`src/rtl/rr_arbiter_8.sv`:
```
// Eight-way round-robin arbiter: registered one-hot grant plus binary index, held until release/disable/timeout.
// Latency: request sampled at an edge in IDLE is granted at that edge; release clears the grant at the sampling edge.
// Backpressure: none; a requester holds its req line for as long as it needs the shared slot.
// Optional hold timeout is compiled in with `define ARB_TIMEOUT_EN (uses MAX_HOLD).
module rr_arbiter_8 #(
  parameter int unsigned MAX_HOLD = 16
) (
  input  logic       clk,
  input  logic       rst,
  input  logic       en,
  input  logic [7:0] req,
  output logic [7:0] gnt,
  output logic [2:0] gnt_idx,
  output logic       gnt_valid,
  output logic       timeout
);

  typedef enum logic {
    IDLE  = 1'b0,
    GRANT = 1'b1
  } state_t;

  state_t     state, state_nxt;
  logic [2:0] ptr, ptr_nxt;
  logic [2:0] owner, owner_nxt;
  logic [7:0] gnt_q, gnt_nxt;
  logic [2:0] idx_q, idx_nxt;
  logic       vld_q, vld_nxt;

  // High when the owner has used up its hold budget this cycle.
  logic       hold_hit;
  // Forced revoke decision for the current edge.
  logic       revoke_to;

  logic [2:0] sel;
  logic       any_req;

  // First set request scanning circularly from the priority pointer.
  function automatic logic [2:0] rr_pick(input logic [7:0] r, input logic [2:0] p);
    logic [2:0] pick;
    logic [2:0] cand;
    logic       found;
    pick  = p;
    found = 1'b0;
    for (int i = 0; i < 8; i++) begin
      cand = p + 3'(i);
      if (!found && r[cand]) begin
        pick  = cand;
        found = 1'b1;
      end
    end
    return pick;
  endfunction

  assign any_req = |req;
  assign sel     = rr_pick(req, ptr);

`ifdef ARB_TIMEOUT_EN
  // Counter value seen during the last allowed grant cycle.
  localparam logic [7:0] HOLD_LAST = 8'(MAX_HOLD - 1);

  logic [7:0] hold_cnt;
  logic       timeout_q;

  assign hold_hit = (hold_cnt == HOLD_LAST);

  // Hold counter: zero whenever idle (so it starts at 0 on each grant), counts grant cycles.
  always_ff @(posedge clk) begin
    if (rst) begin
      hold_cnt <= 8'd0;
    end else if (state == IDLE) begin
      hold_cnt <= 8'd0;
    end else begin
      hold_cnt <= hold_cnt + 8'd1;
    end
  end

  // Timeout pulse lands in the first cycle with the grant cleared.
  always_ff @(posedge clk) begin
    if (rst) begin
      timeout_q <= 1'b0;
    end else begin
      timeout_q <= revoke_to;
    end
  end

  assign timeout = timeout_q;
`else
  // No hold limit: grants last as long as the owner keeps requesting.
  logic unused_cfg;

  assign hold_hit   = 1'b0;
  assign timeout    = 1'b0;
  assign unused_cfg = ^{8'(MAX_HOLD), revoke_to};
`endif

  // Next-state and next-output decision; disable beats release, release beats timeout.
  always_comb begin
    state_nxt = state;
    ptr_nxt   = ptr;
    owner_nxt = owner;
    gnt_nxt   = gnt_q;
    idx_nxt   = idx_q;
    vld_nxt   = vld_q;
    revoke_to = 1'b0;

    unique case (state)
      IDLE: begin
        gnt_nxt = 8'd0;
        idx_nxt = 3'd0;
        vld_nxt = 1'b0;
        if (en && any_req) begin
          owner_nxt = sel;
          gnt_nxt   = 8'b1 << sel;
          idx_nxt   = sel;
          vld_nxt   = 1'b1;
          state_nxt = GRANT;
        end
      end

      GRANT: begin
        if (!en) begin
          // Revoked by disable: pointer untouched so priority is preserved.
          gnt_nxt   = 8'd0;
          idx_nxt   = 3'd0;
          vld_nxt   = 1'b0;
          state_nxt = IDLE;
        end else if (!req[owner]) begin
          // Voluntary release: next requester in line gets top priority.
          gnt_nxt   = 8'd0;
          idx_nxt   = 3'd0;
          vld_nxt   = 1'b0;
          ptr_nxt   = owner + 3'd1;
          state_nxt = IDLE;
        end else if (hold_hit) begin
          // Hold budget exhausted while still requesting: force the owner off.
          gnt_nxt   = 8'd0;
          idx_nxt   = 3'd0;
          vld_nxt   = 1'b0;
          ptr_nxt   = owner + 3'd1;
          revoke_to = 1'b1;
          state_nxt = IDLE;
        end
      end

      default: begin
        state_nxt = IDLE;
      end
    endcase
  end

  // State, pointer, owner and registered grant outputs.
  always_ff @(posedge clk) begin
    if (rst) begin
      state <= IDLE;
      ptr   <= 3'd0;
      owner <= 3'd0;
      gnt_q <= 8'd0;
      idx_q <= 3'd0;
      vld_q <= 1'b0;
    end else begin
      state <= state_nxt;
      ptr   <= ptr_nxt;
      owner <= owner_nxt;
      gnt_q <= gnt_nxt;
      idx_q <= idx_nxt;
      vld_q <= vld_nxt;
    end
  end

  assign gnt       = gnt_q;
  assign gnt_idx   = idx_q;
  assign gnt_valid = vld_q;

endmodule
```
`config.mk`:
```
export PLATFORM = asap7
export DESIGN_NAME = rr_arbiter_8
export DESIGN_NICKNAME = d
export VERILOG_FILES = /design/src/rtl/rr_arbiter_8.sv
export SDC_FILE = /design/constraint.sdc
export NUM_CORES = 1
export LEC_CHECK = 0
export BUFFER_PORTS_ARGS = -buffer_cell BUFx2_ASAP7_75t_R
export CAP_MARGIN = 20
export CELL_PAD_IN_SITES_DETAIL_PLACEMENT = 1
export CELL_PAD_IN_SITES_GLOBAL_PLACEMENT = 1
export CORE_MARGIN = 1.5
export CORE_UTILIZATION = 49
export CORNER = BC
export CTS_CLUSTER_DIAMETER = 25
export DETAILED_ROUTE_END_ITERATION = 8
export PLACE_DENSITY = 0.95
export SLEW_MARGIN = 15
export SYNTH_ARGS = -nofsm -noshare
export SYNTH_HDL_FRONTEND = slang
export SYNTH_SLANG_ARGS = --single-unit
```
`constraint.sdc`:
```
# times in ps, capacitances in fF
create_clock -name clk -period 812 [get_ports clk]
set_clock_uncertainty 20 [all_clocks]
set_input_delay 162.4 -clock clk [delete_from_list [all_inputs] [get_ports clk]]
set_output_delay 162.4 -clock clk [all_outputs]
set_load 0.5 [all_outputs]
```
== Yosys cells after proc, flatten, opt, wreduce, memory -nomap -nowiden ==
Index checks and enable logic that the tools add are counted.
Storage, ports and cells
  flip-flop bits (word level): 19
  input bits: 11
Cells by class
  $add $sub $neg: 8
  $lt $le $gt $ge: 9
  equality and inequality tests: 1
  shift-type cells: 1
  multiplexer cells: 48
  bitwise gates (word level): 2
  reductions and logical operators: 18
Operators by type and width (number)
  3-bit by 4-bit < comparator with 1-bit output (second input constant): 9
  3-bit two-way mux: 11
  1-bit binary-select mux with 3-bit select: 9
  8-bit two-way mux: 3
  1-bit two-way mux: 21
  8-bit case mux with 2 select lines: 1
  3-bit adder (second input constant): 4
  1-bit logical AND: 8
  8-bit OR reduction: 1
  1-bit by 3-bit << shifter with 8-bit output (first input constant): 1
  1-bit logical NOT: 7
  3-bit by 1-bit adder with 3-bit output (second input constant): 2
  3-bit by 2-bit adder with 3-bit output (second input constant): 2
  3-bit case mux with 2 select lines: 1
  1-bit case mux with 2 select lines: 2
  3-bit inequality test (second input constant): 1
  3-bit AND reduction: 1
  1-bit NOT: 2
  2-bit AND reduction: 1

== Longest topological paths before layout ==
Gate-level depths: netlist of the first run.
  depth after elaboration: 27
  depth in mapped cells: 11
  depth with buffers taken out: 9

== Worst setup path before layout of the first run ==
No wires, ideal clock.
  path kind: input to register
  start point: in req[1]
  end point: reg gnt_q[0] (netlist: gnt[0])
  data arrival time: 362.4 ps
  path slack: 420.3 ps
  stages on the path: 9
  buffers on the path: 0
  path through: NAND2x1 -> OA211x2 -> OR3x1 -> NAND2x1 -> AO221x1 -> XNOR2x2 -> OA211x2 -> AND2x2 -> AO32x1
On the way
  longest elaborated chain between the ends: 27
  elaborated cells on any way between the ends: 52
  classes of those cells: eq/ne: 1; shift: 1; mux: 34; reduce/logical: 16
Ends and longest elaborated chain
  from (decl): line 11  | input logic [7:0] req,
  1-bit binary-select mux with 3-bit select: line 47  | if (!found && r[cand]) begin
  1-bit two-way mux (implied by the code): line 47
  1-bit two-way mux: line 47
  1-bit logical NOT: line 47
  1-bit logical AND: line 47
  1-bit two-way mux: line 47
  1-bit logical NOT: line 47
  1-bit logical AND: line 47
  (+11 left out)
  1-bit logical AND: line 47
  1-bit two-way mux: line 47
  1-bit logical NOT: line 47
  1-bit logical AND: line 47
  3-bit two-way mux: line 47
  1-bit by 3-bit << shifter with 8-bit output: line 114  | gnt_nxt = 8'b1 << sel;
  8-bit two-way mux: line 112  | if (en && any_req) begin
  8-bit case mux with 2 select lines: line 107  | unique case (state)
  to (signal assigned): line 165  | gnt_q <= gnt_nxt;
  to (decl): line 26  | logic [7:0] gnt_q, gnt_nxt;
Several ways; a longest one is shown, not always the timed one. The select of a mux whose other input is x is not followed.
A chain may end at the register's enable or synchronous reset.

== Final worst setup path of the first run ==
  start point: reg ptr[1]
  end point: reg gnt_q[6] (netlist: gnt[6])
On the way
  longest elaborated chain between the ends: 27
  elaborated cells on any way between the ends: 54
  classes of those cells: add/sub: 7; shift: 1; mux: 32; reduce/logical: 14
Ends and longest elaborated chain
  from (decl): line 24  | logic [2:0] ptr, ptr_nxt;
  from (signal assigned): line 163  | ptr <= ptr_nxt;
  parallel branches: the longest is 23 deep, another holds 3-bit by 1-bit adder with 3-bit output
  3-bit two-way mux (*): line 47
  1-bit by 3-bit << shifter with 8-bit output (*): line 114
  8-bit two-way mux (*): line 112
  8-bit case mux with 2 select lines (*): line 107
Every way passes the cells marked *. The select of a mux whose other input is x is not followed.

==> summary.md, run 1 <==
| Metric | Value |
|---|---|
| Status | finished, final reports clean |
| Worst Hold Class | flip-flop to flip-flop |
| Vias in the first global route | 1994 |
| MaxCap Viol Count | 0 |
| Fin util | 0.5557 |
| Cts bufs inserted | 3 |
| Sequential share of power | 0.355 |
| Fillers | 397 |
| Area leader, netlist | DFFHQNx1 |
| Fin. max-slew vios | 0 |
| Die footprint | 105.0 µm² |
| Syn-to-layout area delta | 9.628% |
| Switching Share | 0.3529 |
| First-pass GRT wire length | 946 µm |
| Post-CTS sizing | 0 |
| Max rail drop VDD | 0.8213 mV |
| Pre-antenna DRT Iters | 4 |
| Die Span Y | 10.25 µm |
| Share of cells above drive strength 1 | 0.3613 |
| Worst R2R Setup Slack | 390 ps |
| Vias post-DR | 2116 |
| Top Ports | 24 |
| Setup ws final | 389.8 ps |
| Initial DRC count | 59 |
| Setup Fix Bufs, Post-CTS | 0 |
| PwrDens | 4318 nW/µm² |
| Detail-routed net length per standard cell | 2.069 µm |
| Headroom to the max-slew limit | 0.2800 |
| Clock Power Share | 0.205 |
| Drt total wl | 600 µm |
| Clock period minus worst slack | 422.2 ps |
| Clk sinks | 19 |
| HPWL Detailed | 449.3 µm |
| Largest net degree at the start of global routing | 37 |
| Synthesized flop and latch total | 19 |
| Critical Path RT | 819 ps |
| Crit path to | gnt[6] |
| R2r endpoint | gnt[6] |
| Root buffer cell | BUFx2 |
| Site Rows | 26 |
| Setup-failing EPs final | 0 |
| Crit path max fanout | 36 |
| DRC | 0 |
| H-tree levels | 1 |
| Final net count | 250 |
| Cells taking the most area after synthesis | DFFHQNx1 22%, OA211x2 9.5%, NAND2x1 6.8% |
| Synth top cells by count | 30 x INVx1, 21 x OA211x2, 20 x NAND2x1, 19 x DFFHQNx1, 15 x OR3x1 |
| Via-per-instance ratio | 7.297 |
| Ant diodes | 0 |
| Top cell type's share of synthesized area | 0.2152 |
| Tcrit/Tclk final | 0.5200 |
| Skew-Pair Late Insertion Delay | 34 ps |
| Reg area | 5.540 µm² |
| R2R cell count | 9 |
| Max clock buf depth | 2 |
| PortBufs | 22 |
| Placer Congestion | 0.5143 |
| CP endpoint kind | flip-flop |
| Gr ovfl total | 0 |
| Antenna Violating Nets Remaining | 0 |
| Placeable Area | 50.80 µm² |
| Hold depth | 2 |
| Register area share after synthesis | 0.2152 |
| Syn. warnings | 1 |
| Initial Util | 0.5069 |
| Crit path launch | ptr[1] |
| Die width | 10.25 µm |
| Comb pwr share | 0.440 |
| Final Instance Area | 28.23 µm² |
| Psw | 43.01 µW |
| Placement Cell Area | 27.77 µm² |
| Fmax | 2.368 GHz |
| Post-synthesis net count | 234 |
| Mapped Area | 25.75 µm² |
| CP startpoint kind | flip-flop |
| Clock transition at the registers of the reported paths | 26 ps |
| Crit path kind | flip-flop to flip-flop |
| Pleak | 0.01752 µW |
| Multi-input combinational cell area | 17.76 µm² |
| Crit path arrival time | 430 ps |
| GRT Util Overall | 0.07039 |
| Measured slew at the worst slew-check pin | 230.4 ps |
| Final hold violation count | 0 |
| Count leader, synth | INVx1 |
| CTS tree | done |
| Int Pwr | 78.85 µW |
| Syn avg cell area | 0.1155 µm² |
| Post-synth ARST share | 0 |
| Post-Place Setup Slack | 380.3 ps |
| Netlist cell types | 36 |
| Reg-to-reg startpoint | ptr[1] |
| RSZ-0062 raised after global routing | no |
| Hold-fix buffers at CTS | 0 |
| Most used DFF post-synth | DFFHQNx1 |
| Setup TNS | 0 ps |
| Cell count after synthesis | 223 |
-- final cells by class --
type	instances	area share
clock buffers	4	0.01601
inverters	30	0.04649
multi-input cells	162	0.6291
flip-flops and latches	19	0.1963
well taps	52	0.05372
tie cells	1	0.001550
repair buffers	22	0.05682
-- per-stage QoR --
stage | hold slack, ps | total power, µW | std cells
6_report | 24.25 | 121.9 | 290
5_1_grt | 26.64 | 125.3 | 290
4_1_cts | 24.79 | 121.8 | 290
3_5_place_dp | 23.89 | 97.78 | 286
3_3_place_gp | 23.34 | 97.15 | 286
2_1_floorplan | 21.44 | 90.95 | 223
-- power by group through the flow --
stage	Sequential (µW)	Clock, µW	Combinational [µW]
2_1_floorplan	41.6	0	49.4
3_3_place_gp	44.7	0	52.5
3_5_place_dp	44.7	0	53.0
4_1_cts	43.3	25.0	53.4
5_1_grt	43.6	26.1	55.6
6_report	43.3	25.0	53.6
-- sequential cells by signal, indices dropped and copies added, names as in the netlist --
name / cells
state: 1
ptr: 3
gnt: 8
gnt_valid: 1
owner: 3
gnt_idx: 3
-- worst min path at each step --
stage / slack (ps) / start / end
6_report: 24 / gnt[3] / gnt[3]
3_5_place_dp: 24 / gnt[6] / gnt[6]
3_3_place_gp: 23 / gnt[3] / gnt[3]
2_1_floorplan: 21 / owner[2] / owner[2]
4_1_cts: 25 / gnt[6] / gnt[6]
5_1_grt: 27 / gnt[3] / gnt[3]
-- critical path: stages (launching register included) --
cell and delay, ps:
DFFHQNx1 127, NOR2x1 54, XNOR2x2 31, OR3x1 25, NAND2x1 25, AO221x1 28, XNOR2x2 25, OA211x2 27
NOR2x1 15, AO32x1 21
-- kinds of logic (layout without fill, tap and decap cells) --
logic type | Yosys count | count (layout) | share of synthesized area
compound gates | 73 | 73 | 0.3284
xor+xnor | 11 | 11 | 0.06852
buf+inv | 41 | 56 | 0.09343
flops | 19 | 19 | 0.2152
other cells | 1 | 1 | 0.001699
simple gates | 78 | 78 | 0.2928
-- routing by layer --
layer  track usage  part of all wire  vias up  routed length, µm
M7               0                 0        -                  0
M3          0.1481              0.52      108                311
M6               0                 0        0                  0
M1               -                 -      828                  -
M5         0.01680             0.028        0                 17
M2          0.1549              0.38     1158                227
M4         0.01859             0.073       22                 44
-- cell usage in the layout, fill, tap and decap left out, types with 2 or more instances in the layout --
| cell type | n |
|---|---|
| INVx1 | 30 |
| BUFx2 | 25 |
| OA211x2 | 21 |
| NAND2x1 | 20 |
| DFFHQNx1 | 19 |
| OR3x1 | 15 |
| NOR2x1 | 12 |
| OA21x2 | 12 |
| AO21x1 | 12 |
| XNOR2x2 | 10 |
| AO32x1 | 9 |
| AND2x2 | 8 |
| OAI21x1 | 6 |
| AND3x1 | 5 |
| OR4x1 | 4 |
| AO22x1 | 4 |
| NAND3x1 | 3 |
| NOR3x1 | 3 |
| OR2x2 | 2 |
| OR5x1 | 2 |
| AO221x1 | 2 |
| AOI21x1 | 2 |
Note: power is estimated with default switching activity, not from simulation.
==> inputs of run 2 (changes only) <==
--- a/config.mk
+++ b/config.mk
@@ -10,11 +10,11 @@
 export CELL_PAD_IN_SITES_DETAIL_PLACEMENT = 1
 export CELL_PAD_IN_SITES_GLOBAL_PLACEMENT = 1
 export CORE_MARGIN = 1.5
-export CORE_UTILIZATION = 49
+export CORE_UTILIZATION = 41
 export CORNER = BC
 export CTS_CLUSTER_DIAMETER = 25
 export DETAILED_ROUTE_END_ITERATION = 8
-export PLACE_DENSITY = 0.95
+export PLACE_DENSITY = 0.87
 export SLEW_MARGIN = 15
 export SYNTH_ARGS = -nofsm -noshare
 export SYNTH_HDL_FRONTEND = slang
==> constraint.sdc (replaced) <==
# times in ps, capacitances in fF
create_clock -name clk -period 345 [get_ports clk]
set_clock_uncertainty 20 [all_clocks]
set_input_delay 69 -clock clk [delete_from_list [all_inputs] [get_ports clk]]
set_output_delay 69 -clock clk [all_outputs]
set_load 0.5 [all_outputs]
==> run 2 against run 1 <==
Compared with the run above:
- critical path depth rose by 1
- sequential power rose by 120%
- maximum frequency rose by 31%
- utilization fell by 7.4 points
- global-route usage fell by 1.1 points
- register-to-register slack got worse by 370 ps
- non-clock buffer count rose by 5
- total power rose by 120%
- critical path type unchanged
- largest cell class unchanged
==> summary.md, run 2 (synthesized netlist as in run 1, its figures left out) <==
| Metric | Value |
|---|---|
| Headroom to the max-slew limit | 0.7683 (+0.4883) |
| Placer Congestion | 0.5309 (+3.2%) |
| Clock period minus worst slack | 323.3 ps (-98.94 ps) |
| Setup Fix Bufs, Post-CTS | 0 (unchanged) |
| Fillers | 448 (+13%) |
| Largest net degree at the start of global routing | 37 (unchanged) |
| Site Rows | 28 (+7.7%) |
| CP endpoint kind | flip-flop |
| Status | finished, final reports clean |
| Clock transition at the registers of the reported paths | 24 ps (-2 ps) |
| Clk sinks | 19 (unchanged) |
| Placeable Area | 59.60 µm² (+17%) |
| Final hold violation count | 0 (unchanged) |
| CTS tree | done |
| Via-per-instance ratio | 7.100 (-2.7%) |
| Pre-antenna DRT Iters | 4 (unchanged) |
| DRC | 0 (unchanged) |
| PwrDens | 9424 nW/µm² (+120%) |
| Commonest non-fill, non-tap cells in the layout | 30 x INVx1, 26 x BUFx2, 21 x OA211x2 |
| Gr ovfl total | 0 (unchanged) |
| HPWL Detailed | 460.9 µm (+2.6%) |
| MaxCap Viol Count | 0 (unchanged) |
| Hold-fix buffers at CTS | 0 (unchanged) |
| Detail-routed net length per standard cell | 1.906 µm (-7.9%) |
| Root buffer cell | BUFx2 |
| Uppermost layer routed | M5 |
| Tcrit/Tclk final | 0.9371 (+0.4171) |
| Max FFs per register | 8 (unchanged) |
| Hold slack | 24.24 ps (-0.001700 ps) |
| Die width | 10.92 µm (+6.6%) |
| Commonest non-fill, non-tap cell in the layout | INVx1 |
| Crit path kind | flip-flop to flip-flop |
| Vias post-DR | 2123 (+0.33%) |
| Initial DRC count | 40 (-32%) |
| Worst Hold Class | flip-flop to flip-flop |
| Skew-Pair Late Insertion Delay | 33 ps (about the same) |
| RSZ-0062 raised after global routing | no |
| Fmax | 3.093 GHz (+31%) |
| Final net count | 255 (+2.0%) |
| Setup-failing EPs final | 0 (unchanged) |
| Fin. max-slew vios | 0 (unchanged) |
| Drt total wl | 570 µm (-5.0%) |
| Post-CTS sizing | 0 (unchanged) |
| Vias in the first global route | 1935 (-3.0%) |
| Max clock buf depth | 2 (unchanged) |
| Top Ports | 24 (unchanged) |
| CP startpoint kind | flip-flop |
| GRT Util Overall | 0.05905 (-0.01134) |
| Die Span Y | 10.92 µm (+6.6%) |
| WL M4 | 36 µm (-18%) |
| Measured slew at the worst slew-check pin | 74.16 ps (-156.2 ps) |
| H-tree levels | 1 (unchanged) |
| Syn-to-layout area delta | 11.61% |
| Pleak | 0.01826 µW (+4.2%) |
| Critical Path RT | 352 ps (-468 ps) |
| Max rail drop VDD | 1.715 mV (+110%) |
| Die footprint | 119.3 µm² (+14%) |
| Setup TNS | 0 ps (unchanged) |
| DR WL M3 | 286 µm (-8.0%) |
| Ant diodes | 0 (unchanged) |
| Antenna Violating Nets Remaining | 0 (unchanged) |
| Share of cells above drive strength 1 | 0.3745 (+0.01314) |
| Routed M2 length | 227 µm (unchanged) |
| Crit path arrival time | 330 ps (-100 ps) |
| PortBufs | 22 (unchanged) |
| Cts bufs inserted | 3 (unchanged) |
| Initial Util | 0.4320 (-0.07489) |
| First-pass GRT wire length | 941 µm (-0.53%) |
| Crit path max fanout | 36 (unchanged) |
## run 2: cell count changes in the layout (fill, tap and decap cells not counted)
cell    change
BUFx12      -1
BUFx2       +1
BUFx6f      +2
BUFx3       +3
## run 2: through the flow
stage | setup WS (ps) | instances | util | area [µm²] | power (µW)
floorplan | 46.74 | 223 | - | 25.75 | 214.0
global placement | 17.74 | 295 | 0.4773 | 28.45 | 231.3
detailed placement | 13.88 | 295 | 0.4773 | 28.45 | 232.5
CTS | 21.62 | 299 | 0.4821 | 28.74 | 270.8
global route | 10.93 | 299 | 0.4821 | 28.74 | 280.2
finish | 21.70 | 299 | 0.4821 | 28.74 | 270.8
## run 2: critical path: stages, from the launching register on
cell,delay (ps)
DFFHQNx1,40
BUFx6f,23
NOR2x1,30
XNOR2x2,32
OR3x1,25
NAND2x1,26
AO221x1,28
XNOR2x2,25
OA211x2,26
NOR2x1,16
AO32x1,21
## run 2: final cells by class
cell class	count	area, µm²	share of cell area
Clock buffer	4	0.2916	0.01015
Tap cell	56	1.633	0.05682
Multi-Input combinational cell	162	17.76	0.6180
Tie cell	1	0.04374	0.001522
Timing Repair Buffer	27	2.158	0.07509
Inverter	30	1.312	0.04566
Sequential cell	19	5.540	0.1928
## run 2: path summary, 6_finish.rpt
kind / endpoint / cells after the start / from / slack, ps
worst max register to register: gnt[6] / 10 / ptr[1] / 22
worst min-delay path: gnt[5] / 2 / gnt[5] / 24
worst max-delay path: gnt[6] / 10 / ptr[1] / 22
worst min register to register: gnt[5] / 2 / gnt[5] / 24
## run 2: per-layer routing
| layer | vias up | GRT usage |
|---|---|---|
| M1 | 838 | - |
| M4 | 22 | 0.01157 |
| M5 | 0 | 0.01706 |
| M6 | 0 | 0 |
| M2 | 1171 | 0.1384 |
| M3 | 92 | 0.1181 |
| M7 | - | 0 |
## run 2: report_power, final
group	switching [µW]	internal, µW
clock	25.6	15.5
sequential	4.93	91.4
combinational	69.1	64.3
total	99.6	171
==> inputs of run 3 (changes only) <==
--- a/config.mk
+++ b/config.mk
@@ -14,7 +14,7 @@
 export CORNER = BC
 export CTS_CLUSTER_DIAMETER = 25
 export DETAILED_ROUTE_END_ITERATION = 8
-export PLACE_DENSITY = 0.87
+export PLACE_DENSITY = 0.88
 export SLEW_MARGIN = 15
 export SYNTH_ARGS = -nofsm -noshare
 export SYNTH_HDL_FRONTEND = slang
==> run 3 against run 2 <==
Compared with the run above:
- clock power up 1%
- combinational power about the same
- final cell count up 0.33%
- register-to-register slack worse by 2 ps
- hold slack about the same
- sequential share of layout area about the same
- utilization about the same
- clock-buffer cell count unchanged
- total power up 0.44%
- sequential power about the same
- critical endpoint unchanged
- highest routed layer unchanged
==> summary.md, run 3 (synthesized netlist as in run 1, its figures left out) <==
| Metric | Value |
|---|---|
| Placeable Area | 59.60 µm² (unchanged) |
| R2R cell count | 10 (unchanged) |
| Vias post-DR | 2182 (+2.8%) |
| HPWL Detailed | 486.4 µm (+5.5%) |
| Hold-fix buffers at CTS | 0 (unchanged) |
| Setup TNS | 0 ps (unchanged) |
| Reg-to-reg startpoint | ptr[1] |
| Setup-failing EPs final | 0 (unchanged) |
| Crit path arrival time | 331 ps (about the same) |
| Die Span Y | 10.92 µm (unchanged) |
| Placement Cell Area | 28.42 µm² (-0.10%) |
| Non-Filler Instances | 300 (+0.33%) |
| Fmax | 3.074 GHz (-0.62%) |
| Cts bufs inserted | 3 (unchanged) |
| PortBufs | 22 (unchanged) |
| Max FFs per register | 8 (unchanged) |
| Drt total wl | 597 µm (+4.7%) |
| Largest net degree at the start of global routing | 22 (-41%) |
| RSZ-0062 raised after global routing | no |
| Clock period minus worst slack | 325.3 ps (+2.009 ps) |
| Die footprint | 119.3 µm² (unchanged) |
| CP startpoint kind | flip-flop |
| Max clock buf depth | 2 (unchanged) |
| Final hold violation count | 0 (unchanged) |
| MaxCap Viol Count | 0 (unchanged) |
| Skew-Pair Late Insertion Delay | 34 ps (about the same) |
| Crit path max fanout | 21 (-42%) |
| Final net count | 256 (+0.39%) |
| Via-per-instance ratio | 7.273 (+2.4%) |
| Commonest non-fill, non-tap cell in the layout | INVx1 |
| Root buffer cell | BUFx2 |
| Crit path launch | ptr[1] |
| Fin util | 0.4817 (-0.0004890) |
| Worst R2R Setup Slack | 20 ps (-2 ps) |
| Vias in the first global route | 1965 (+1.6%) |
| H-tree levels | 1 (unchanged) |
| CP endpoint kind | flip-flop |
| Die width | 10.92 µm (unchanged) |
| Pre-antenna DRT Iters | 2 (-2) |
| Worst Hold Class | flip-flop to flip-flop |
| Gr ovfl total | 0 (unchanged) |
| Syn-to-layout area delta | 11.50% |
| Measured slew at the worst slew-check pin | 78.31 ps (+4.154 ps) |
| Placer Congestion | 0.5592 (+5.3%) |
| Crit path to | gnt[6] |
| Fin. max-slew vios | 0 (unchanged) |
| Ant diodes | 0 (unchanged) |
| Final Instance Area | 28.71 µm² (-0.10%) |
| Commonest non-fill, non-tap cells in the layout | 30 x INVx1, 26 x BUFx2, 21 x OA211x2 |
| Critical Path RT | 351 ps (about the same) |
| Headroom to the max-slew limit | 0.7553 (-0.01298) |
| First-pass GRT wire length | 925 µm (-1.7%) |
| Clock transition at the registers of the reported paths | 25 ps (about the same) |
| Tcrit/Tclk final | 0.9429 (+0.005825) |
| Setup Fix Bufs, Post-CTS | 0 (unchanged) |
| Cells after DPL | 296 (+0.34%) |
| Power, Total | 272.0 µW (+0.44%) |
| Top Ports | 24 (unchanged) |
| PwrDens | 9475 nW/µm² (+0.54%) |
| Post-CTS sizing | 0 (unchanged) |
| DRC | 0 (unchanged) |
| Max rail drop VDD | 1.927 mV (+12%) |
| Site Rows | 28 (unchanged) |
| Share of cells above drive strength 1 | 0.3770 (+0.002564) |
| R2r endpoint | gnt[6] |
| Clk sinks | 19 (unchanged) |
| Initial Util | 0.4320 (unchanged) |
| CTS tree | done |
| GRT Util Overall | 0.05742 (-0.001629) |
| Crit path kind | flip-flop to flip-flop |
| Pleak | 0.01811 µW (-0.77%) |
| Antenna Violating Nets Remaining | 0 (unchanged) |
| Status | finished, final reports clean |
| Initial DRC count | 31 (-23%) |
| Detail-routed net length per standard cell | 1.990 µm (+4.4%) |
==> run 3: how the worst min path moves through the flow <==
stage	from	endpoint	slack, ps	cells past startpoint
CTS	gnt[4]	gnt[4]	25	2
detailed placement	gnt[4]	gnt[4]	24	2
global route	gnt[2]	gnt[2]	25	2
floorplan	owner[2]	owner[2]	21	1
global placement	gnt[3]	gnt[3]	24	2
finish	gnt[4]	gnt[4]	24	2
==> run 3: final cells by class <==
type | count | area [µm²]
well taps | 56 | 1.633
tie cells | 1 | 0.04374
flip-flops and latches | 19 | 5.540
multi-input cells | 162 | 17.76
clock buffers | 4 | 0.2916
inverters | 30 | 1.312
fillers | 422 | 30.90
repair buffers | 28 | 2.129
==> run 3: per-layer routing <==
metal  track usage  vias to the layer above  routed length (µm)
M5         0.01774                        0                  19
M2          0.1262                     1217                 232
M3          0.1226                      102                 305
M1               -                      840                   -
M4        0.009253                       23                  40
M6               0                        0                   0
M7               0                        -                   0
==> run 3: power breakdown <==
| group | internal, µW | leakage [µW] | switching [µW] |
|---|---|---|---|
| clock network | 15.5 | 0.000174 | 26.1 |
| logic | 64.1 | 0.0148 | 69.6 |
| registers | 91.4 | 0.00311 | 5.22 |
==> run 3: through the flow <==
stage	hold slack [ps]	setup WS (ps)
6_report	24.24	19.69
5_1_grt	25.32	13.67
4_1_cts	24.50	24.45
3_5_place_dp	23.61	14.63
3_3_place_gp	23.77	18.15
2_1_floorplan	21.44	46.74
==> run 3: critical path, cell delays in order, from the launching register on <==
cell and delay, ps:
DFFHQNx1 46, BUFx3 31, NAND2x1 15, OA211x2 32, OR3x1 25, NAND2x1 25
AO221x1 28, XNOR2x2 25, OA211x2 26, NOR2x1 16, AO32x1 21
